This design was run with a modified .lib file in place of the original IHP SG13G2 PDK's. Gate delays, capacitances and power were changed (see the excerpt below), so these are not the results of the original IHP SG13G2. The PDK's .lef, .gds and wire RC files are unchanged.

===== config.mk =====
export PLATFORM = ihp-sg13g2
export DESIGN_NAME = reflet_timer
export DESIGN_NICKNAME = d
export VERILOG_FILES = /design/src/rtl/reflet_timer.sv
export SDC_FILE = /design/constraint.sdc
export NUM_CORES = 1
export LEC_CHECK = 0
export BUFFER_PORTS_ARGS = -buffer_cell sg13g2_buf_2
export CORE_UTILIZATION = 52
export DETAILED_ROUTE_END_ITERATION = 7
export LIB_FILES = /design/modified/sg13g2_stdcell_typ_1p20V_25C.lib
export PLACE_DENSITY = 0.78
export SLEW_MARGIN = 5
export SYNTH_ARGS = -nofsm -noshare
export SYNTH_HDL_FRONTEND = slang
export SYNTH_SLANG_ARGS = --single-unit

===== constraint.sdc =====
create_clock -name clk -period 1.6 [get_ports clk]
set_input_delay 0.24 -clock clk [delete_from_list [all_inputs] [get_ports clk]]
set_output_delay 0.24 -clock clk [all_outputs]
set_load 0.02 [all_outputs]

===== src/rtl/reflet_timer.sv =====
// Byte-wide down-counting timer with five bus registers, an 8-bit prescaler and a level irq.
// Bus reads and writes return data_out registered, one cycle after the access.
`timescale 1ns/1ps
module reflet_timer #(
  parameter int addr_size = 16,
  parameter int base_addr = 0
) (
  input  logic                 clk,
  input  logic                 reset,
  input  logic                 enable,
  input  logic [addr_size-1:0] addr,
  input  logic                 write_en,
  input  logic [7:0]           data_in,
  output logic [7:0]           data_out,
  output logic                 irq,
  output logic                 tick_out
);
  localparam logic [addr_size-1:0] BASE = addr_size'(base_addr);

  logic [7:0] cfg_q, cfg_d, presc_q, presc_d, reload_q, reload_d;
  logic [7:0] count_q, count_d, pcnt_q, pcnt_d, dout_q, dout_d;
  logic       flag_q, flag_d, irq_q, irq_d, tick_q, tick;
  logic [addr_size-1:0] off;
  logic       sel, wr, wr_cfg, wr_presc, wr_reload, wr_count, wr_sts;
  logic [7:0] rdata;

  assign off       = addr - BASE;
  assign sel       = enable && (addr >= BASE) && (off <= addr_size'(4));
  assign wr        = sel && write_en;
  assign wr_cfg    = wr && (off[2:0] == 3'd0);
  assign wr_presc  = wr && (off[2:0] == 3'd1);
  assign wr_reload = wr && (off[2:0] == 3'd2);
  assign wr_count  = wr && (off[2:0] == 3'd3);
  assign wr_sts    = wr && (off[2:0] == 3'd4);
  assign tick      = cfg_q[0] && (pcnt_q == presc_q);

  always_comb begin
    rdata = 8'h00;
    case (off[2:0])
      3'd0:    rdata = cfg_q;
      3'd1:    rdata = presc_q;
      3'd2:    rdata = reload_q;
      3'd3:    rdata = count_q;
      3'd4:    rdata = {7'd0, flag_q};
      default: rdata = 8'h00;
    endcase
  end

  always_comb begin
    cfg_d    = cfg_q;
    presc_d  = presc_q;
    reload_d = reload_q;
    count_d  = count_q;
    flag_d   = flag_q;
    pcnt_d   = (cfg_q[0] && !tick) ? pcnt_q + 8'd1 : 8'd0;
    // W1C is applied first so a same-cycle hardware set overrides it.
    if (wr_sts && data_in[0]) flag_d = 1'b0;
    // A COUNT write on a tick cycle suppresses the whole tick action.
    if (tick && !wr_count) begin
      if (count_q != 8'd0) begin
        count_d = count_q - 8'd1;
      end else begin
        flag_d = 1'b1;
        if (cfg_q[1]) count_d = reload_q;
        else          cfg_d[0] = 1'b0;
      end
    end
    if (wr_cfg)    cfg_d    = data_in;
    if (wr_presc)  presc_d  = data_in;
    if (wr_reload) reload_d = data_in;
    if (wr_count)  count_d  = data_in;
    if (wr_presc || wr_count) pcnt_d = 8'd0;
    dout_d = wr ? data_in : (sel ? rdata : 8'h00);
    irq_d  = flag_d && cfg_d[2];
  end

  always_ff @(posedge clk or negedge reset) begin
    if (!reset) begin
      cfg_q    <= 8'h00;
      presc_q  <= 8'h00;
      reload_q <= 8'hFF;
      count_q  <= 8'h00;
      flag_q   <= 1'b0;
      pcnt_q   <= 8'h00;
      dout_q   <= 8'h00;
      irq_q    <= 1'b0;
      tick_q   <= 1'b0;
    end else begin
      cfg_q    <= cfg_d;
      presc_q  <= presc_d;
      reload_q <= reload_d;
      count_q  <= count_d;
      flag_q   <= flag_d;
      pcnt_q   <= pcnt_d;
      dout_q   <= dout_d;
      irq_q    <= irq_d;
      tick_q   <= tick;
    end
  end

  assign data_out = dout_q;
  assign irq      = irq_q;
  assign tick_out = tick_q;
endmodule

===== ihp-sg13g2_excerpts/config.mk =====
# Excerpt of ihp-sg13g2/config.mk
# The design's config.mk overrides what is set with ?=.
export DONT_USE_CELLS += \
sg13g2_lgcp_1 \
sg13g2_sighold \
sg13g2_slgcp_1 \
sg13g2_dfrbp_2
export MIN_ROUTING_LAYER    ?= Metal2
export MAX_ROUTING_LAYER    ?= Metal5

===== ihp-sg13g2_excerpts/tech.lef =====
# Excerpt of ihp-sg13g2/lef/sg13g2_tech.lef
LAYER Metal1
  TYPE ROUTING ;
  DIRECTION HORIZONTAL ;
  PITCH 0.42 ;
  WIDTH 0.16 ;
END Metal1
LAYER Metal2
  TYPE ROUTING ;
  DIRECTION VERTICAL ;
  PITCH 0.48 ;
  WIDTH 0.20 ;
END Metal2
LAYER Metal3
  TYPE ROUTING ;
  DIRECTION HORIZONTAL ;
  PITCH 0.42 ;
  WIDTH 0.20 ;
END Metal3
LAYER Metal4
  TYPE ROUTING ;
  DIRECTION VERTICAL ;
  PITCH 0.48 ;
  WIDTH 0.20 ;
END Metal4
LAYER Metal5
  TYPE ROUTING ;
  DIRECTION HORIZONTAL ;
  PITCH 0.42 ;
  WIDTH 0.20 ;
END Metal5
# Excerpt of ihp-sg13g2/lef/sg13g2_stdcell.lef
SITE CoreSite
  CLASS CORE ;
  SIZE 0.48 BY 3.78 ;
END CoreSite

===== ihp-sg13g2_excerpts/setRC.tcl =====
# Excerpt of ihp-sg13g2/setRC.tcl
# kohm/um and pF/um, for estimates until the routed wires are extracted.
set_layer_rc -layer Metal2 -resistance 2.53519E-03 -capacitance 1.69121E-04
set_layer_rc -layer Metal3 -resistance 1.54329E-03 -capacitance 1.82832E-04
set_layer_rc -layer Metal4 -resistance 6.31424E-04 -capacitance 1.66454E-04
set_layer_rc -layer Metal5 -resistance 6.84051E-04 -capacitance 8.57431E-05
set_wire_rc -signal -resistance 2.07259E-03 -capacitance 1.73072E-04
set_wire_rc -clock -resistance 2.48603E-03 -capacitance 1.44812E-04

===== ihp-sg13g2_excerpts/modified/cells.lib =====
/* modified .lib: these are not the original PDK's values */
/* Excerpt of the modified library that the flow read. Cells: for some kinds of gate, the type with
   the most instances after synthesis. It also covers part of the worst setup path after layout.
   Delay tables are given for some arcs of that path, cut to the rows and columns near its slews and
   loads. Of an arc's conditions, only those that set its delay on the path are kept. Further tables
   are examples, with their first few index points only. Other cells, attributes and tables are
   omitted. */
/* /design/modified/sg13g2_stdcell_typ_1p20V_25C.lib (modified) */
library (sg13g2_stdcell_typ_1p20V_25C) {
  delay_model : table_lookup;
  capacitive_load_unit (1,pf);
  leakage_power_unit : "1pW";
  time_unit : "1ns";
  voltage_unit : "1V";
  nom_voltage : 1.2;
  power_lut_template (POWER_7x7ds1) {
    variable_1 : input_transition_time;
    variable_2 : total_output_net_capacitance;
  }
  lu_table_template (TIMING_DELAY_7x7ds1) {
    variable_1 : input_net_transition;
    variable_2 : total_output_net_capacitance;
  }
  power_lut_template (passive_POWER_7x1ds1) {
    variable_1 : input_transition_time;
  }
  cell (sg13g2_a21oi_1) {
    area : 9.072;
    cell_leakage_power : 228.954;
    pin (Y) {
      direction : "output";
      function : "!((A1*A2)+B1)";
      timing () {
        related_pin : "A1";
        timing_sense : negative_unate;
        timing_type : combinational;
        cell_rise (TIMING_DELAY_7x7ds1) {
          index_1 ("0.0186, 0.0966");
          index_2 ("0.001, 0.0234, 0.039");
          values ( \
            "0.0464411, 0.176916, 0.266049", \
            "0.0719213, 0.20905, 0.298603" \
          );
        }
      }
    }
    pin (A1) {
      direction : "input";
      capacitance : 0.00213988;
    }
    pin (A2) {
      direction : "input";
      capacitance : 0.00216514;
    }
    pin (B1) {
      direction : "input";
      capacitance : 0.00204359;
    }
  }
  cell (sg13g2_and2_1) {
    area : 9.072;
    cell_leakage_power : 185.774;
    pin (X) {
      direction : "output";
      function : "(A*B)";
      timing () {
        related_pin : "A";
        timing_sense : positive_unate;
        timing_type : combinational;
        cell_rise (TIMING_DELAY_7x7ds1) {
          index_1 ("0.0186, 0.0966, 0.174");
          index_2 ("0.001, 0.0234, 0.039");
          values ( \
            "0.0755791, 0.153993, 0.203815", \
            "0.112275, 0.191799, 0.241534", \
            "0.136357, 0.216822, 0.266815" \
          );
        }
      }
    }
    pin (A) {
      direction : "input";
      capacitance : 0.00226288;
    }
    pin (B) {
      direction : "input";
      capacitance : 0.00225715;
    }
  }
  cell (sg13g2_buf_1) {
    area : 7.2576;
    cell_leakage_power : 232.769;
    pin (X) {
      direction : "output";
      function : "A";
      timing () {
        related_pin : "A";
        timing_sense : positive_unate;
        timing_type : combinational;
        cell_fall (TIMING_DELAY_7x7ds1) {
          index_1 ("0.0186, 0.0966, 0.174");
          index_2 ("0.001, 0.0234");
          values ( \
            "0.0716697, 0.146732", \
            "0.116255, 0.193305", \
            "0.143373, 0.222311" \
          );
        }
      }
    }
    pin (A) {
      direction : "input";
      capacitance : 0.00190125;
    }
  }
  cell (sg13g2_dfrbpq_1) {
    area : 48.9888;
    cell_leakage_power : 724.933;
    pin (Q) {
      direction : "output";
      function : "IQ";
    }
    pin (CLK) {
      direction : "input";
      capacitance : 0.00279738;
      internal_power () {
        rise_power (passive_POWER_7x1ds1) {
          index_1 ("0.0186, 0.0966, 0.174");
          values ( \
            "0.0141399, 0.0136454, 0.0136792" \
          );
        }
      }
    }
    pin (D) {
      direction : "input";
      capacitance : 0.00143382;
    }
    pin (RESET_B) {
      direction : "input";
      capacitance : 0.00513753;
    }
    ff (IQ,IQN) {
      clear : "RESET_B'";
      clocked_on : "CLK";
      next_state : "D";
    }
  }
  cell (sg13g2_dfrbpq_2) {
    area : 50.8032;
    pin (Q) {
      direction : "output";
      function : "IQ";
      timing () {
        related_pin : "CLK";
        timing_sense : non_unate;
        timing_type : rising_edge;
        cell_fall (TIMING_DELAY_7x7ds1) {
          index_1 ("0.0186, 0.0966");
          index_2 ("0.001, 0.0468, 0.078");
          values ( \
            "0.263538, 0.362087, 0.41748", \
            "0.322909, 0.421345, 0.476798" \
          );
        }
      }
    }
    pin (CLK) {
      direction : "input";
      capacitance : 0.00280685;
    }
    pin (D) {
      direction : "input";
      capacitance : 0.00143751;
    }
    pin (RESET_B) {
      direction : "input";
      capacitance : 0.00518203;
    }
    ff (IQ,IQN) {
      clear : "RESET_B'";
      clocked_on : "CLK";
      next_state : "D";
    }
  }
  cell (sg13g2_inv_1) {
    area : 5.4432;
    cell_leakage_power : 118.446;
    pin (Y) {
      direction : "output";
      function : "!(A)";
      timing () {
        related_pin : "A";
        timing_sense : negative_unate;
        timing_type : combinational;
        cell_rise (TIMING_DELAY_7x7ds1) {
          index_1 ("0.0186, 0.0966, 0.174");
          index_2 ("0.001, 0.0234");
          values ( \
            "0.0273511, 0.112913", \
            "0.0529784, 0.169414", \
            "0.0657809, 0.21417" \
          );
        }
      }
    }
    pin (A) {
      direction : "input";
      capacitance : 0.00226529;
    }
  }
  cell (sg13g2_mux2_1) {
    area : 18.144;
    cell_leakage_power : 369.509;
    pin (X) {
      direction : "output";
      function : "(!S*A0)+(S*A1)";
      timing () {
        related_pin : "A0";
        timing_sense : positive_unate;
        timing_type : combinational;
        cell_rise (TIMING_DELAY_7x7ds1) {
          index_1 ("0.0186, 0.0966");
          index_2 ("0.001, 0.0234, 0.039");
          values ( \
            "0.120532, 0.228273, 0.295996", \
            "0.174713, 0.282962, 0.350832" \
          );
        }
      }
      internal_power () {
        related_pin : "S";
        rise_power (POWER_7x7ds1) {
          index_1 ("0.0186, 0.0966");
          index_2 ("0.001, 0.0234");
          values ( \
            "0.00807833, 0.00841706", \
            "0.00799703, 0.00831859" \
          );
        }
      }
    }
    pin (A0) {
      direction : "input";
      capacitance : 0.00255811;
    }
    pin (A1) {
      direction : "input";
      capacitance : 0.00265384;
    }
    pin (S) {
      direction : "input";
      capacitance : 0.00464629;
    }
  }
  cell (sg13g2_nand2_1) {
    area : 7.2576;
    cell_leakage_power : 110.494;
    pin (Y) {
      direction : "output";
      function : "!(A*B)";
    }
    pin (A) {
      direction : "input";
      capacitance : 0.00239532;
    }
    pin (B) {
      direction : "input";
      capacitance : 0.00247184;
    }
  }
  cell (sg13g2_nand3_1) {
    area : 9.072;
    pin (Y) {
      direction : "output";
      function : "!(A*B*C)";
      timing () {
        related_pin : "C";
        timing_sense : negative_unate;
        timing_type : combinational;
        cell_fall (TIMING_DELAY_7x7ds1) {
          index_1 ("0.174, 0.3294");
          index_2 ("0.001, 0.0234");
          values ( \
            "0.126859, 0.317732", \
            "0.156526, 0.375195" \
          );
        }
      }
    }
    pin (A) {
      direction : "input";
      capacitance : 0.00239021;
    }
    pin (B) {
      direction : "input";
      capacitance : 0.00249788;
    }
    pin (C) {
      direction : "input";
      capacitance : 0.00247271;
    }
  }
  cell (sg13g2_nor2_1) {
    area : 7.2576;
    cell_leakage_power : 132.678;
    pin (Y) {
      direction : "output";
      function : "!(A+B)";
      internal_power () {
        related_pin : "B";
        rise_power (POWER_7x7ds1) {
          index_1 ("0.0186, 0.0966, 0.174");
          index_2 ("0.001, 0.0234");
          values ( \
            "0.00227585, 0.00270153", \
            "0.00219086, 0.00244346", \
            "0.00234786, 0.00242092" \
          );
        }
      }
    }
    pin (A) {
      direction : "input";
      capacitance : 0.00288865;
    }
    pin (B) {
      direction : "input";
      capacitance : 0.00277311;
    }
  }
  cell (sg13g2_nor3_2) {
    area : 16.3296;
    pin (Y) {
      direction : "output";
      function : "!(A+B+C)";
      timing () {
        related_pin : "C";
        timing_sense : negative_unate;
        timing_type : combinational;
        cell_rise (TIMING_DELAY_7x7ds1) {
          index_1 ("0.0186, 0.0966, 0.174");
          index_2 ("0.001, 0.0468, 0.078");
          values ( \
            "0.0541685, 0.296625, 0.457188", \
            "0.0813471, 0.330922, 0.492323", \
            "0.0980356, 0.366734, 0.528069" \
          );
        }
      }
    }
    pin (A) {
      direction : "input";
      capacitance : 0.00547171;
    }
    pin (B) {
      direction : "input";
      capacitance : 0.00546421;
    }
    pin (C) {
      direction : "input";
      capacitance : 0.00529326;
    }
  }
  cell (sg13g2_o21ai_1) {
    area : 9.072;
    cell_leakage_power : 302.67;
    pin (Y) {
      direction : "output";
      function : "!((A1+A2)*B1)";
      timing () {
        related_pin : "A1";
        timing_sense : negative_unate;
        timing_type : combinational;
        cell_fall (TIMING_DELAY_7x7ds1) {
          index_1 ("0.0186, 0.0966, 0.174");
          index_2 ("0.001, 0.0234");
          values ( \
            "0.0718312, 0.219145", \
            "0.113479, 0.27366", \
            "0.139323, 0.319762" \
          );
        }
      }
    }
    pin (A1) {
      direction : "input";
      capacitance : 0.00316926;
    }
    pin (A2) {
      direction : "input";
      capacitance : 0.00314016;
    }
    pin (B1) {
      direction : "input";
      capacitance : 0.00301705;
    }
  }
  cell (sg13g2_or4_1) {
    area : 14.5152;
    cell_leakage_power : 261.87;
    pin (X) {
      direction : "output";
      function : "(A+B+C+D)";
      timing () {
        related_pin : "A";
        timing_sense : positive_unate;
        timing_type : combinational;
        cell_rise (TIMING_DELAY_7x7ds1) {
          index_1 ("0.0186, 0.0966");
          index_2 ("0.001, 0.0234, 0.039");
          values ( \
            "0.0830865, 0.168745, 0.223092", \
            "0.136075, 0.221545, 0.275911" \
          );
        }
      }
    }
    pin (A) {
      direction : "input";
      capacitance : 0.00178562;
    }
    pin (B) {
      direction : "input";
      capacitance : 0.00172303;
    }
    pin (C) {
      direction : "input";
      capacitance : 0.00170043;
    }
    pin (D) {
      direction : "input";
      capacitance : 0.00164378;
    }
  }
  cell (sg13g2_xor2_1) {
    area : 14.5152;
    cell_leakage_power : 404.749;
    pin (X) {
      direction : "output";
      function : "(A^B)";
      timing () {
        related_pin : "A";
        timing_sense : positive_unate;
        timing_type : combinational;
        when : "!B";
        cell_fall (TIMING_DELAY_7x7ds1) {
          index_1 ("0.0186, 0.0966");
          index_2 ("0.001, 0.0234");
          values ( \
            "0.134992, 0.229753", \
            "0.179536, 0.275859" \
          );
        }
      }
    }
    pin (A) {
      direction : "input";
      capacitance : 0.00442386;
    }
    pin (B) {
      direction : "input";
      capacitance : 0.00395442;
    }
  }
}

# results with the modified .lib
The excerpt's cells in the synthesized netlist:

Instances and area
* dfrbpq_1: number 51, area of all instances 2498.4 µm²
* nor2_1: number 27, area of all instances 196.0 µm²
* o21ai_1: number 19, area of all instances 172.4 µm²
* inv_1: number 19, area of all instances 103.4 µm²
* nand2_1: number 17, area of all instances 123.4 µm²
* a21oi_1: number 16, area of all instances 145.2 µm²
* mux2_1: number 14, area of all instances 254.0 µm²
* xor2_1: number 11, area of all instances 159.7 µm²
* nand3_1: number 11, area of all instances 99.8 µm²
* buf_1: number 9, area of all instances 65.3 µm²
* and2_1: number 6, area of all instances 54.4 µm²
* or4_1: number 3, area of all instances 43.5 µm²
* other types (16): number 66, area of all instances 963.0 µm²
* total: number 269, area of all instances 4878.4 µm²

Worst setup path after layout, arc by arc:

With extracted wires. A load is pins plus wire; the timer also models wire resistance, so a delay can differ from the table's value at that load.

* kind: register -> register
* launch clock arrival: 0.3069 ns

Arc by arc
* dfrbpq_2: timing arc CLK -> Q, transitions rise -> fall, wire delay to the input 0.0000 ns, input transition 0.0608 ns, fanout 2, output load 0.0109 pF, cell delay 0.3169 ns, arrival at the output 0.6238 ns
* xor2_1: timing arc A -> X, transitions fall -> fall, wire delay to the input 0.0002 ns, input transition 0.0479 ns, fanout 1, output load 0.0075 pF, cell delay 0.1793 ns, arrival at the output 0.8033 ns
* nor4_2: timing arc A -> Y, transitions fall -> rise, wire delay to the input 0.0001 ns, input transition 0.1016 ns, fanout 2, output load 0.0148 pF, cell delay 0.2578 ns, arrival at the output 1.0613 ns
* nand3_1: timing arc C -> Y, transitions rise -> fall, wire delay to the input 0.0003 ns, input transition 0.2169 ns, fanout 2, output load 0.0102 pF, cell delay 0.2165 ns, arrival at the output 1.2781 ns
* buf_8: timing arc A -> X, transitions fall -> fall, wire delay to the input 0.0001 ns, input transition 0.1499 ns, fanout 7, output load 0.0277 pF, cell delay 0.1727 ns, arrival at the output 1.4508 ns
* buf_1: timing arc A -> X, transitions fall -> fall, wire delay to the input 0.0003 ns, input transition 0.0414 ns, fanout 1, output load 0.0066 pF, cell delay 0.1034 ns, arrival at the output 1.5546 ns
* nor3_2: timing arc C -> Y, transitions fall -> rise, wire delay to the input 0.0001 ns, input transition 0.0410 ns, fanout 1, output load 0.0068 pF, cell delay 0.0928 ns, arrival at the output 1.6474 ns
* o21ai_1: timing arc A1 -> Y, transitions rise -> fall, wire delay to the input 0.0001 ns, input transition 0.0951 ns, fanout 1, output load 0.0032 pF, cell delay 0.1284 ns, arrival at the output 1.7760 ns

* data arrival time: 1.7760 ns
* data required time: 1.7330 ns
* path slack: -0.0430 ns

# results with the modified .lib
==> metrics.yaml <==
outcome:
  run_status: "finished with violations"
  failed_checks: "negative setup slack"
placed_design:
  port_buffers: 37
  pre_cts_slack_ns: -0.2844
  place.gp.congestion: 0.4651
  detailed_place_hpwl_mm: 7.721
  placed_cells: 348
finish:
  stdcell_count: 375
  fill_cells: 446
  area.growth.synth_to_final_pct: 22.16
  antenna_cells_inserted: 0
  mostFrequentLayoutCells: "54 x sg13g2_buf_2, 48 x sg13g2_buf_1, 47 x sg13g2_dfrbpq_1"
  layout-drive-gt1-share_pct: 25.87
  most_common_cell_after_layout_fill_and_taps_aside: "sg13g2_buf_2"
  num-nets-final: 400
worst_setup_path:
  cp_slowest_cell: "sg13g2_dfrbpq_2"
  critical_path.cell_chain: "xor2_1 > nor4_2 > nand3_1 > buf_8 > buf_1 > nor3_2 > o21ai_1"
  cp.required_ns: 1.73
  worst-r2r-cell-count: 7
  path_max_fanout: 7
  worst_setup_sp_type: "flop"
  worst-setup-path-type: "flop to flop"
  critical_path.endpoint_type: "flop"
  crit_arrival_ns: 1.78
  critical-path-max-stage-delay_ns: 0.32
clock_tree:
  path_clk_slew_ns: 0.07
  clockRootBuffer: "sg13g2_buf_4"
  clock-sinks: 51
  cts.htree.levels: 3
  clock_latency_ns: 0.32
  cts_made_buffers: 9
  hold_buffers: 0
  bufs_on_longest_clock_path: 2
  tritoncts: "done"
die:
  placement_rows: 25
  design.core.area_sq_um: 9117
  die_width_um: 131.9
  die_h_um: 131.9
  design.portCount: 38
  taps: 0
  initial_utilization_pct: 53.51
  dieArea_sq_um: 17390
global_routing:
  first_global_vias: 2418
  antenna_found_initial: 0
  grtUsageTotal_pct: 7.989
  grt_max_degree: 9
  grt_first_pass_wirelength_mm: 15.78
  grt.overflow.total: 0
power:
  cell_internal_pwr_mw: 2.592
  power.sequential.fraction_pct: 73.1
  power.density_nw_per_um2: 490.3
  worst_ir_drop_vdd_uv: 6320
  comb_power_share_pct: 3.8
  p_sw_mw: 0.3296
  cellLeakagePower_nw: 530.0
  p_sw_share_pct: 11.28
  fin_total_pwr_mw: 2.922
  power_frac_clock_pct: 23.2
timing:
  setup_viol_count_final: 7
  report.final.hold_viol_count: 0
  layout_worst_path_cycle_share_pct: 102.7
  timing.hold.ws_ns: 0.1522
  grt_setup_unrepaired: "yes"
  finalWorstPathRequiredPeriod_ns: 1.643
  max_freq_mhz: 608.7
  timing.slew.headroom_pct: 88.14
  fin_skew_ns: 0.01175
  setup_ws_ns: -0.04297
  drv_slew: 0
  actual_transition_at_the_worst_max_transition_pin_ns: 0.2974
  max_fanout_violation_count: 0
synth:
  post_synth_cell_types: 28
  mappedNetlistNets: 297
  synth-warning-count: 1
  synth-seq-cells: 51
  syn_avg_cell_area_sq_um: 18.14
  syn-instance-count: 269
  ys_seq_area_share_pct: 51.21
  synth_area_sq_um: 4879
detailed_routing:
  detail_route.iter0.violations: 172
  drt-vias-per-instance: 6.315
  drt_first_pass_iters: 4
  top_layer: "Metal4"
  detailroute.wirelength.metal3_mm: 3.812
  wl_per_cell_um: 26.26
  remaining_drc_errors: 0
  detailroute.wirelength.metal4_um: 577
  route.final.wire_length_mm: 9.848
  postRouteAntennaNets: 0
  detail_route.wirelength.metal2_mm: 5.458
  route.vias.total: 2368
hold_path:
  min_delay_worst_type: "primary input to flop"
  min_path_cells: 2
run:
  cap_viol_max_count: 0
==> worst max-delay path: cells and delay by family (launching register included) <==
kind / cells / cell delay [ns]
AO/OA/AOI/OAI: 1 / 0.13
XOR/XNOR: 1 / 0.18
flip-flops: 1 / 0.32
buffers and inverters: 2 / 0.27
AND/OR/NAND/NOR: 3 / 0.57
==> flip-flops by register name, indices dropped and copies added (netlist names) <==
| register | flops |
|---|---|
| presc_q | 8 |
| tick_out | 1 |
| data_out | 8 |
| reload_q | 8 |
| irq | 1 |
| count_q | 8 |
| pcnt_q | 8 |
| flag_q | 1 |
| cfg_q | 8 |
==> cell type report <==
| cell class | instances | area [sq um] | area share, % |
|---|---|---|---|
| inverter | 19 | 105.2 | 1.766 |
| timing repair buffer | 105 | 899.9 | 15.10 |
| multi-input combinational | 186 | 2246 | 37.69 |
| sequential | 51 | 2506 | 42.04 |
| clock buffer | 14 | 203.2 | 3.409 |
==> layer usage <==
metal | track usage, % | vias to the layer above
Metal3 | 11.12 | 91
Metal2 | 22.17 | 1073
Metal1 | - | 1204
Metal5 | 0 | -
Metal4 | 0.1084 | 0
==> cell families (layout without fill, tap and decap cells) <==
| logic type | after synthesis | count (layout) | share of synthesized area (%) |
|---|---|---|---|
| multiplexers | 22 | 22 | 11.08 |
| AND/OR/NAND/NOR | 100 | 100 | 19.27 |
| flip-flops | 51 | 51 | 51.21 |
| AO/OA/AOI/OAI | 49 | 49 | 9.660 |
| buffers and inverters | 32 | 138 | 4.314 |
| XOR/XNOR | 15 | 15 | 4.463 |
==> stage by stage <==
stage                     TNS [ns]  util (%)  cell area [sq um]
final                      -0.2019     65.37               5960
after floorplan            -0.1758         -               4895
after CTS                  -0.1063     63.82               5819
after global placement      -4.804     60.78               5541
after global routing        -1.903     65.37               5960
after detailed placement    -7.803     60.78               5541
==> synthesized netlist by cell type <==
master / number / area (sq um)
sg13g2_o21ai_1: 19 / 172.4
sg13g2_dfrbpq_1: 51 / 2498
sg13g2_buf_1: 9 / 65.32
sg13g2_or2_1: 3 / 27.22
sg13g2_mux2_1: 14 / 254.0
sg13g2_xnor2_1: 4 / 58.06
sg13g2_mux4_1: 7 / 266.7
sg13g2_nand2_1: 17 / 123.4
sg13g2_nand3b_1: 2 / 25.40
sg13g2_buf_4: 1 / 14.52
sg13g2_inv_1: 19 / 103.4
sg13g2_mux2_2: 1 / 19.96
sg13g2_nor2_1: 27 / 196.0
sg13g2_a21o_1: 1 / 12.70
sg13g2_nand4_1: 6 / 65.32
sg13g2_xor2_1: 11 / 159.7
sg13g2_nor2b_1: 4 / 36.29
sg13g2_a21oi_1: 16 / 145.2
sg13g2_or3_1: 1 / 12.70
sg13g2_nor4_2: 5 / 108.9
sg13g2_and2_1: 6 / 54.43
sg13g2_a22oi_1: 13 / 141.0
sg13g2_nand2b_1: 5 / 45.36
sg13g2_nand3_1: 11 / 99.79
sg13g2_nor3_1: 4 / 36.29
sg13g2_nor4_1: 6 / 65.32
sg13g2_buf_2: 3 / 27.22
sg13g2_or4_1: 3 / 43.55
==> final timing paths <==
kind                             start     endpoint  slack, ns
setup / recovery            presc_q[4]     cfg_q[0]      -0.04
hold / removal              data_in[1]  reload_q[1]       0.15
setup reg to reg            presc_q[4]     cfg_q[0]      -0.04
hold reg to reg            reload_q[5]  reload_q[5]       0.45
max in group asynchronous        reset    pcnt_q[2]       0.71
min in group asynchronous        reset     cfg_q[3]       0.30
==> power groups by stage <==
| stage | clock network (mW) | registers [mW] | logic [mW] |
|---|---|---|---|
| after CTS | 0.689 | 2.13 | 0.109 |
| after floorplan | 0 | 2.18 | 0.0419 |
| after global routing | 0.735 | 2.13 | 0.119 |
| after detailed placement | 0 | 2.18 | 0.109 |
| after global placement | 0 | 2.18 | 0.106 |
| final | 0.677 | 2.13 | 0.110 |
==> repair_timing <==
item,4_1_cts,5_1_grt
pin swaps,9,30
setup buffers,7,8
gates resized for setup,6,20
setup endpoints to repair,18,31
(Power assumes the default switching activity.)
